--- src/rtl/pwm_mod_ctrl_if.sv ---
// pwm_mod_ctrl_if: duty-target configuration handshake into pwm_mod_ctrl
interface pwm_mod_ctrl_if #(parameter int M = 12);
  logic         cfg_valid;
  logic         cfg_ready;
  logic         cfg_sweep;
  logic [M-1:0] cfg_target;
  logic [M-1:0] cfg_step;
  modport master (output cfg_valid, cfg_target, cfg_step, cfg_sweep, input cfg_ready);
  modport slave (input cfg_valid, cfg_target, cfg_step, cfg_sweep, output cfg_ready);
endinterface

--- src/rtl/pwm_mod_ctrl.sv ---
// pwm_mod_ctrl: glides PWM duty toward a target once per phase wrap; PWM_LFO_EN adds a triangle sweep mode
module pwm_mod_ctrl #(
  parameter int N = 14,
  parameter int M = 12
) (
  input  logic          clk,
  input  logic          rst,
  input  logic [N-1:0]  phase,
  pwm_mod_ctrl_if.slave cfg,
  output logic [M-1:0]  mod,
  output logic          busy
);
`ifdef PWM_LFO_EN
  typedef enum logic [1:0] {IDLE, GLIDE, SWEEP} state_t;
`else
  typedef enum logic [1:0] {IDLE, GLIDE} state_t;
`endif
  state_t       state_q, state_d;
  logic         prev_msb_q;
  logic [M-1:0] mod_q, mod_d, tgt_q, tgt_d, step_q, step_d, diff;
  logic         wrap, accept, done, unused_ok;
`ifdef PWM_LFO_EN
  logic [M-1:0] lo_q, lo_d, hi_q, hi_d;
  logic         dir_q, dir_d, up_end, dn_end;
  assign up_end = hi_q - mod_q <= step_q;
  assign dn_end = mod_q - lo_q <= step_q;
`endif
  assign wrap = prev_msb_q & ~phase[N-1];
  assign cfg.cfg_ready = state_q != GLIDE;
  assign accept = cfg.cfg_valid & cfg.cfg_ready;
  assign diff = tgt_q >= mod_q ? tgt_q - mod_q : mod_q - tgt_q;
  assign done = step_q == '0 || diff <= step_q;
  assign mod = mod_q;
  assign busy = state_q != IDLE;
  assign unused_ok = ^{phase[N-2:0], cfg.cfg_sweep};
  always_comb begin
    state_d = state_q;
    mod_d = mod_q;
    tgt_d = tgt_q;
    step_d = step_q;
`ifdef PWM_LFO_EN
    lo_d = lo_q;
    hi_d = hi_q;
    dir_d = dir_q;
`endif
    if (accept) begin
      tgt_d = cfg.cfg_target;
      step_d = cfg.cfg_step;
      state_d = GLIDE;
`ifdef PWM_LFO_EN
      if (cfg.cfg_sweep) begin
        step_d = cfg.cfg_step == '0 ? M'(1) : cfg.cfg_step;
        state_d = SWEEP;
        lo_d = cfg.cfg_target < mod_q ? cfg.cfg_target : mod_q;
        hi_d = cfg.cfg_target < mod_q ? mod_q : cfg.cfg_target;
        dir_d = cfg.cfg_target >= mod_q;
      end
`endif
    end else if (wrap && state_q == GLIDE) begin
      mod_d = done ? tgt_q : tgt_q > mod_q ? mod_q + step_q : mod_q - step_q;
      state_d = done ? IDLE : GLIDE;
    end
`ifdef PWM_LFO_EN
    else if (wrap && state_q == SWEEP) begin
      mod_d = dir_q ? (up_end ? hi_q : mod_q + step_q) : (dn_end ? lo_q : mod_q - step_q);
      dir_d = dir_q ? !up_end : dn_end;
    end
`endif
  end
  always_ff @(posedge clk) begin
    if (rst) begin
      state_q <= IDLE;
      prev_msb_q <= 1'b0;
      mod_q <= '0;
      tgt_q <= '0;
      step_q <= '0;
    end else begin
      state_q <= state_d;
      prev_msb_q <= phase[N-1];
      mod_q <= mod_d;
      tgt_q <= tgt_d;
      step_q <= step_d;
    end
  end
`ifdef PWM_LFO_EN
  always_ff @(posedge clk) begin
    if (rst) begin
      lo_q <= '0;
      hi_q <= '0;
      dir_q <= 1'b0;
    end else begin
      lo_q <= lo_d;
      hi_q <= hi_d;
      dir_q <= dir_d;
    end
  end
`endif
endmodule
--- src/flat_wrapper.sv ---
// flat-port wrapper written by rule: the top's interface ports become plain ports
module pwm_mod_ctrl_flat 
#(
  parameter int N = 14,
  parameter int M = 12
)
  (clk, rst, phase, mod, busy, cfg_cfg_valid, cfg_cfg_target, cfg_cfg_step, cfg_cfg_sweep, cfg_cfg_ready);
  pwm_mod_ctrl_if #(.M(M)) cfg_i ();
  input  logic clk;
  input  logic rst;
  input  logic [N-1:0] phase;
  output logic [M-1:0] mod;
  output logic busy;
  input wire logic [$bits(cfg_i.cfg_valid)-1:0] cfg_cfg_valid;
  input wire logic [$bits(cfg_i.cfg_target)-1:0] cfg_cfg_target;
  input wire logic [$bits(cfg_i.cfg_step)-1:0] cfg_cfg_step;
  input wire logic [$bits(cfg_i.cfg_sweep)-1:0] cfg_cfg_sweep;
  output wire logic [$bits(cfg_i.cfg_ready)-1:0] cfg_cfg_ready;
  assign cfg_i.cfg_valid = cfg_cfg_valid;
  assign cfg_i.cfg_target = cfg_cfg_target;
  assign cfg_i.cfg_step = cfg_cfg_step;
  assign cfg_i.cfg_sweep = cfg_cfg_sweep;
  assign cfg_cfg_ready = cfg_i.cfg_ready;
  pwm_mod_ctrl #(.N(N), .M(M)) u_core (.clk(clk), .rst(rst), .phase(phase), .cfg(cfg_i), .mod(mod), .busy(busy));
endmodule
--- config.mk ---
export PLATFORM = asap7
export DESIGN_NAME = pwm_mod_ctrl_flat
export DESIGN_NICKNAME = d
export VERILOG_FILES = /design/src/rtl/pwm_mod_ctrl_if.sv /design/src/rtl/pwm_mod_ctrl.sv /design/src/flat_wrapper.sv
export SDC_FILE = /design/constraint.sdc
export NUM_CORES = 1
export LEC_CHECK = 0
export ABC_AREA = 1
export BUFFER_PORTS_ARGS = -buffer_cell BUFx4_ASAP7_75t_R
export CELL_PAD_IN_SITES_DETAIL_PLACEMENT = 1
export CELL_PAD_IN_SITES_GLOBAL_PLACEMENT = 1
export CORE_UTILIZATION = 35
export CORNER = TC
export CTS_BUF_LIST = BUFx8_ASAP7_75t_R
export CTS_CLUSTER_DIAMETER = 15
export DETAILED_ROUTE_END_ITERATION = 10
export GPL_ROUTABILITY_DRIVEN = 0
export GPL_TIMING_DRIVEN = 1
export HOLD_SLACK_MARGIN = 5.0
export PLACE_DENSITY = 0.76
export SETUP_SLACK_MARGIN = 40.0
export SYNTH_ARGS = -nofsm -noshare
export SYNTH_HDL_FRONTEND = slang
export SYNTH_SLANG_ARGS = --single-unit
export TNS_END_PERCENT = 5
--- constraint.sdc ---
# times in ps, capacitances in fF
create_clock -name clk -period 1060 [get_ports clk]
set_input_delay 212 -clock clk [delete_from_list [all_inputs] [get_ports clk]]
set_output_delay 212 -clock clk [all_outputs]
set_load 5 [all_outputs]
==> results_dict.tcl, run 1 <==
set metrics [dict create \
    grt_first_pass_wirelength_mm 3.17 \
    vias 6456 \
    drc 0 \
    ys_types 27 \
    ant_nets 0 \
    drv_cap 0 \
    pwr_density_cell_mw_per_mm2 3600 \
    synthFlopType "DFFHQNx1" \
    n_fill_cell 1637 \
    initialDrtViolationCount 76 \
    grt_max_degree 49 \
    layout-drive-gt1-share_pct 21.2 \
    setup_ws_ps 421 \
    path_buf_inv 2 \
    cts_num_sinks 38 \
    drt-m2-wl_um 833 \
    synth.area.top_cells "AOI21x1 (15%), NAND2x1 (15%), OAI21x1 (13%)" \
    first_pass_iters 3 \
    die-area_um2 326 \
    p_leak_uw 0.0752 \
    critical_path_arrival_ps 675 \
    area_delta_synth_final_pct 4.94 \
    die_x_um 18.0 \
    post_cts.repair.setup_buffers 0 \
    maxSlewHeadroom_pct 42.6 \
    m4RoutedLength_um 70 \
    grt_pass1_vias 6296 \
    initial_utilization_pct 35.4 \
    clock_latency_ps 49 \
    cts_resized 0 \
    hpwl_mm 1.69 \
    routed-wl-m3_mm 1.04 \
    tns_ps 0 \
    die_h_um 18.0 \
    synth_commonest_cells "NAND2x1 (150), AOI21x1 (118), OAI21x1 (102)" \
    syn_nets 860 \
    cts_buffers 5 \
    layout.nets 862 \
    synth_seq_area_share_pct 12.3 \
    std_cell_rows 59 \
    slew_violations 0 \
    rsz0062_at_grt "no" \
    synth.most_common_cell "NAND2x1" \
    clock_path_buffers 2 \
    vdd_drop_max_mv 0.890 \
    via_per_inst 6.88 \
    ctsRootBufferMaster "BUFx8" \
    routed_wl_mm 1.97 \
    cts_tree "built" \
    gr-total-overflow 0 \
    synth_cells 817 \
    finalSetupViolCount 0 \
    htreeDepth 2 \
    core_um2 255 \
    hold_viol 0 \
    cp-end-kind "flop" \
    io_pins 56 \
    crit_chain "NOR2x1 > OAI21x1 > AOI21x1 > INVx2 > NAND2x2 > NAND2x2 > NOR2x1 > OAI21x1 > AOI21x1 > OAI21x1 > NOR2x2 > INVx1 > OAI21x1 > NOR2x2 > NOR2x2 > NAND2x1 > NAND2x1 > AOI21x1" \
    startpoint_type "flop" \
    cpMaxStageDelayCell "DFFHQNx1" \
    critical-path-top-delay-family "simple AND/OR/NAND/NOR gates" \
    yosysTopAreaCell "AOI21x1" \
    clk_pin_slew_ps 17 \
    port_buffers 41 \
    avgRoutedWirePerCell_um 2.10 \
    fin_crit_sh_pct 60.3 \
    diodes 0 \
    outcome "completed" \
    power_uw 340 \
    synth_top_area_share_pct 15.3 \
    critical_path_class "reg2reg" \
    cp_max_fo 20 \
    highest_layer "M5" \
    dp_slack_ps 420 \
    fin_worst_skew_ps 2.72 \
    hp-class "reg2reg" \
    cp_common_cell "OAI21x1" \
    required_ps 1096 \
    fin_crit_ps 639 \
    yosysWarnings 1 \
    cpPeakStageDelay_ps 92 \
    async_flop_share_pct 0 \
    fmax_ghz 1.56 \
    synth_area_um2 90.1 \
    syn_area_per_cell_um2 0.110 \
    synth-seq-cells 38 \
    tightestPinTransition_ps 184 \
    grt_usage_pct 7.54 \
    postCtsHoldBufs 0 \
]
==> worst reg2reg max path: cells and delay by family, from the launching register on <==
| kind | cells | stage delay [ps] |
|---|---|---|
| buffers and inverters | 2 | 41 |
| flip-flops | 1 | 92 |
| AO/OA/AOI/OAI | 7 | 175 |
| AND/OR/NAND/NOR | 9 | 317 |
==> registers in the layout, summed over array words and instances, names as in the netlist <==
signal / count
u_core.tgt_q: 12
u_core.mod: 12
u_core.step_q: 12
u_core.prev_msb_q: 1
u_core.state_q: 1
==> area by class of cell <==
| type | count | area [um^2] | share of cell area (%) |
|---|---|---|---|
| clock inverters | 2 | 0.146 | 0.154 |
| flip-flops and latches | 38 | 11.1 | 11.7 |
| clock buffers | 6 | 1.05 | 1.11 |
| multi-input cells | 638 | 70.2 | 74.3 |
| well taps | 118 | 3.44 | 3.64 |
| inverters | 92 | 4.16 | 4.39 |
| repair buffers | 44 | 4.45 | 4.70 |
==> where the power goes <==
part / total, uW / switching [uW] / internal, uW
combinational: 250 / 161 / 88.7
clock: 35.9 / 16.0 / 19.9
sequential: 54.0 / 7.67 / 46.3
total: 340 / 185 / 155
==> stage by stage <==
stage	cell area (um^2)	hold slack [ps]	std cells	utilization, %
after detailed placement	93.4	91.0	930	36.7
after global routing	94.6	94.3	938	37.1
after global placement	93.4	89.1	930	36.7
final	94.6	91.4	938	37.1
after CTS	94.6	91.2	938	37.1
after floorplan	90.1	84.0	817	-
==> logic make-up (layout without fill, tap and decap cells) <==
| group | Yosys count | after routing | synth area share, % |
|---|---|---|---|
| compound gates | 286 | 286 | 36.3 |
| xor+xnor | 49 | 49 | 8.72 |
| simple gates | 302 | 302 | 32.7 |
| flops | 38 | 38 | 12.3 |
| fa+ha+maj | 1 | 1 | 0.227 |
| buf+inv | 141 | 144 | 9.76 |
==> metal layers <==
| layer | track usage, % | vias up |
|---|---|---|
| M1 | - | 2658 |
| M2 | 17.7 | 3628 |
| M3 | 16.5 | 147 |
| M4 | 0.807 | 23 |
| M5 | 1.22 | 0 |
| M6 | 0 | 0 |
| M7 | 0 | - |
==> final timing paths <==
kind	cells after the start	endpoint	slack, ps	startpoint
max reg2reg	18	u_core.mod[10]	421	u_core.mod[1]
min reg2reg	2	u_core.mod[2]	91	u_core.mod[2]
min	2	u_core.mod[2]	91	u_core.mod[2]
max	18	u_core.mod[10]	421	u_core.mod[1]
==> cell usage in the layout, fill, tap and decap left out, types with 24 or more instances in the layout <==
master    count
OAI21x1     102
INVx1        83
OA211x2      24
NAND2x1     150
AOI21x1     118
DFFHQNx1     38
BUFx4        41
AO21x1       24
NOR2x1       94
XOR2x2       32
No activity file was read; power rests on OpenSTA's default activity.
==> inputs of run 2 (changes only) <==
--- a/config.mk
+++ b/config.mk
@@ -17,7 +17,7 @@
 export GPL_ROUTABILITY_DRIVEN = 0
 export GPL_TIMING_DRIVEN = 1
 export HOLD_SLACK_MARGIN = 5.0
-export PLACE_DENSITY = 0.76
+export PLACE_DENSITY = 0.78
 export SETUP_SLACK_MARGIN = 40.0
 export SYNTH_ARGS = -nofsm -noshare
 export SYNTH_HDL_FRONTEND = slang
==> constraint.sdc (replaced) <==
# times in ps, capacitances in fF
create_clock -name clk -period 560 [get_ports clk]
set_input_delay 112 -clock clk [delete_from_list [all_inputs] [get_ports clk]]
set_output_delay 112 -clock clk [all_outputs]
set_load 5 [all_outputs]
==> run 2 against run 1 <==
  * Sequential cell count is the same
  * Worst setup slack got worse by 380 ps
  * Routed wire length up 24%
  * Non-clock buffer count increased by 153
  * Combinational power grew 150%
  * Critical path type unchanged
  * Via count rose by 16%
  * Clock skew decreased by 0.24 ps
  * Final cell count rose by 16%
  * Clock power rose by 91%
  * Die area is the same
  * Highest routed layer unchanged
  * Cell area is 17% higher
==> results_dict.tcl, run 2 (synthesized netlist as in run 1, its figures left out) <==
set metrics [dict create \
    outcome "completed" \
    ant_nets 0 \
    n_fill_cell 1659 \
    hpwl_mm 1.79 \
    cpPeakStageDelay_ps 66 \
    setup_ws_ps 43.8 \
    core_um2 255 \
    stdcell_area_um2 111 \
    path_buf_inv 4 \
    place_area_um2 97.8 \
    crit_chain "BUFx3 > XOR2x2 > NOR2x2 > NAND2x2 > NOR2x2 > NAND2x2 > BUFx6f > AOI21x1 > BUFx6f > BUFx4f > AO21x1 > NAND2x1 > NAND2x1 > NAND2x1 > NOR2x1 > AOI21x1 > OAI21x1 > XOR2x2 > NAND2x1 > NAND2x1 > AOI21x1" \
    std_cell_rows 59 \
    switchingPower_uw 394 \
    fmax_ghz 1.94 \
    initialDrtViolationCount 68 \
    routed_wl_mm 2.44 \
    die_x_um 18.0 \
    initial_utilization_pct 35.4 \
    startpoint_type "flop" \
    area_delta_synth_final_pct 23.3 \
    via_per_inst 6.87 \
    clockPowerShare_pct 8.8 \
    cp-end-kind "flop" \
    vias 7496 \
    maxSlewHeadroom_pct 51.9 \
    grt_pass1_vias 6752 \
    fin_worst_skew_ps 2.48 \
    diodes 0 \
    layout-drive-gt1-share_pct 39.2 \
    layout.nets 1015 \
    cp_common_cell "NAND2x1" \
    switching_share_pct 50.6 \
    final_common_cell "BUFx3" \
    grt_usage_pct 8.05 \
    cts_num_sinks 38 \
    hp-class "reg2reg" \
    fin_crit_sh_pct 92.2 \
    io_pins 56 \
    tns_ps 0 \
    tightestPinTransition_ps 154 \
    seq_power_share_pct 12.5 \
    port_buffers 41 \
    required_ps 596 \
    grt_first_pass_wirelength_mm 3.39 \
    clk_pin_slew_ps 17 \
    reg2reg_slack_ps 44 \
    final_cell_mix "BUFx3 (140), NAND2x1 (135), AOI21x1 (118)" \
    grt_max_degree 49 \
    vdd_drop_max_mv 1.91 \
    rsz0062_at_grt "yes" \
    hold_viol 0 \
    postCtsHoldBufs 0 \
    die-area_um2 326 \
    cts_buffers 5 \
    cpMaxStageDelayCell "DFFHQNx1" \
    drv_cap 0 \
    htreeDepth 2 \
    ctsRootBufferMaster "BUFx8" \
    first_pass_iters 4 \
    finalSetupViolCount 0 \
    clock_path_buffers 2 \
    drc 0 \
    comb_power_share_pct 78.6 \
    stdcell_count 1091 \
    die_h_um 18.0 \
    cts_tree "built" \
    pwr_density_cell_mw_per_mm2 7020 \
    gr-total-overflow 0 \
    dp_cells 976 \
    whs_ps 79.2 \
    internal-power_uw 385 \
    p_leak_uw 0.101 \
    slew_violations 0 \
    critical_path_arrival_ps 552 \
    cp_max_fo 8 \
    clock_latency_ps 49 \
    critical-path-top-delay-family "simple AND/OR/NAND/NOR gates" \
    fin_crit_ps 516 \
    critical_path_class "reg2reg" \
    avgRoutedWirePerCell_um 2.23 \
    dp_slack_ps -0.393 \
]
==> run 2: path summary, 6_finish.rpt <==
check                   from        endpoint  cells past startpoint
max          u_core.tgt_q[5]  u_core.mod[11]                     21
min            u_core.mod[2]   u_core.mod[2]                      2
max reg2reg  u_core.tgt_q[5]  u_core.mod[11]                     21
min reg2reg    u_core.mod[2]   u_core.mod[2]                      2
==> run 2: area by class of cell <==
cell class,instances,area (um^2),area share (%)
clock inverter,2,0.146,0.131
clock buffer,6,1.05,0.945
timing repair buffer,197,18.7,16.8
multi-input combinational,638,72.2,65.0
tap,118,3.44,3.10
sequential,38,11.1,10.0
inverter,92,4.43,3.99
==> run 2: worst min-delay path, cell delays in order (launching register included) <==
cell and delay, ps:
DFFHQNx1 61, AO21x1 24, AOI21x1 8
==> run 2: what timing repair did <==
| item | in CTS | in global routing |
|---|---|---|
| cloned | 0 | 2 |
| gates resized for setup | 5 | 55 |
| pin swaps | 12 | 62 |
| setup endpoints to repair | 13 | 13 |
| setup buffers | 29 | 76 |
==> run 2: power by group through the flow <==
stage	clock (uW)	combinational (uW)	sequential [uW]
3_5_place_dp	0	504	101
3_3_place_gp	0	498	100
2_1_floorplan	0	453	93.3
6_report	68.7	613	97.8
4_1_cts	69.7	527	97.4
5_1_grt	71.6	638	98.2
==> run 2: layer usage <==
| metal | track usage [%] | wire (um) | part of all wire, % | vias up |
|---|---|---|---|---|
| M1 | - | - | - | 2964 |
| M2 | 19.2 | 927 | 38 | 4218 |
| M3 | 17.6 | 1330 | 54 | 282 |
| M4 | 0.867 | 148 | 6.1 | 32 |
| M5 | 0.959 | 34 | 1.4 | 0 |
| M6 | 0 | 0 | 0 | 0 |
| M7 | 0 | 0 | 0 | - |
==> run 2: through the flow <==
stage	utilization [%]	power [uW]
global placement	38.4	599
finish	43.6	779
global route	43.6	808
detailed placement	38.4	605
floorplan	-	547
CTS	40.1	694
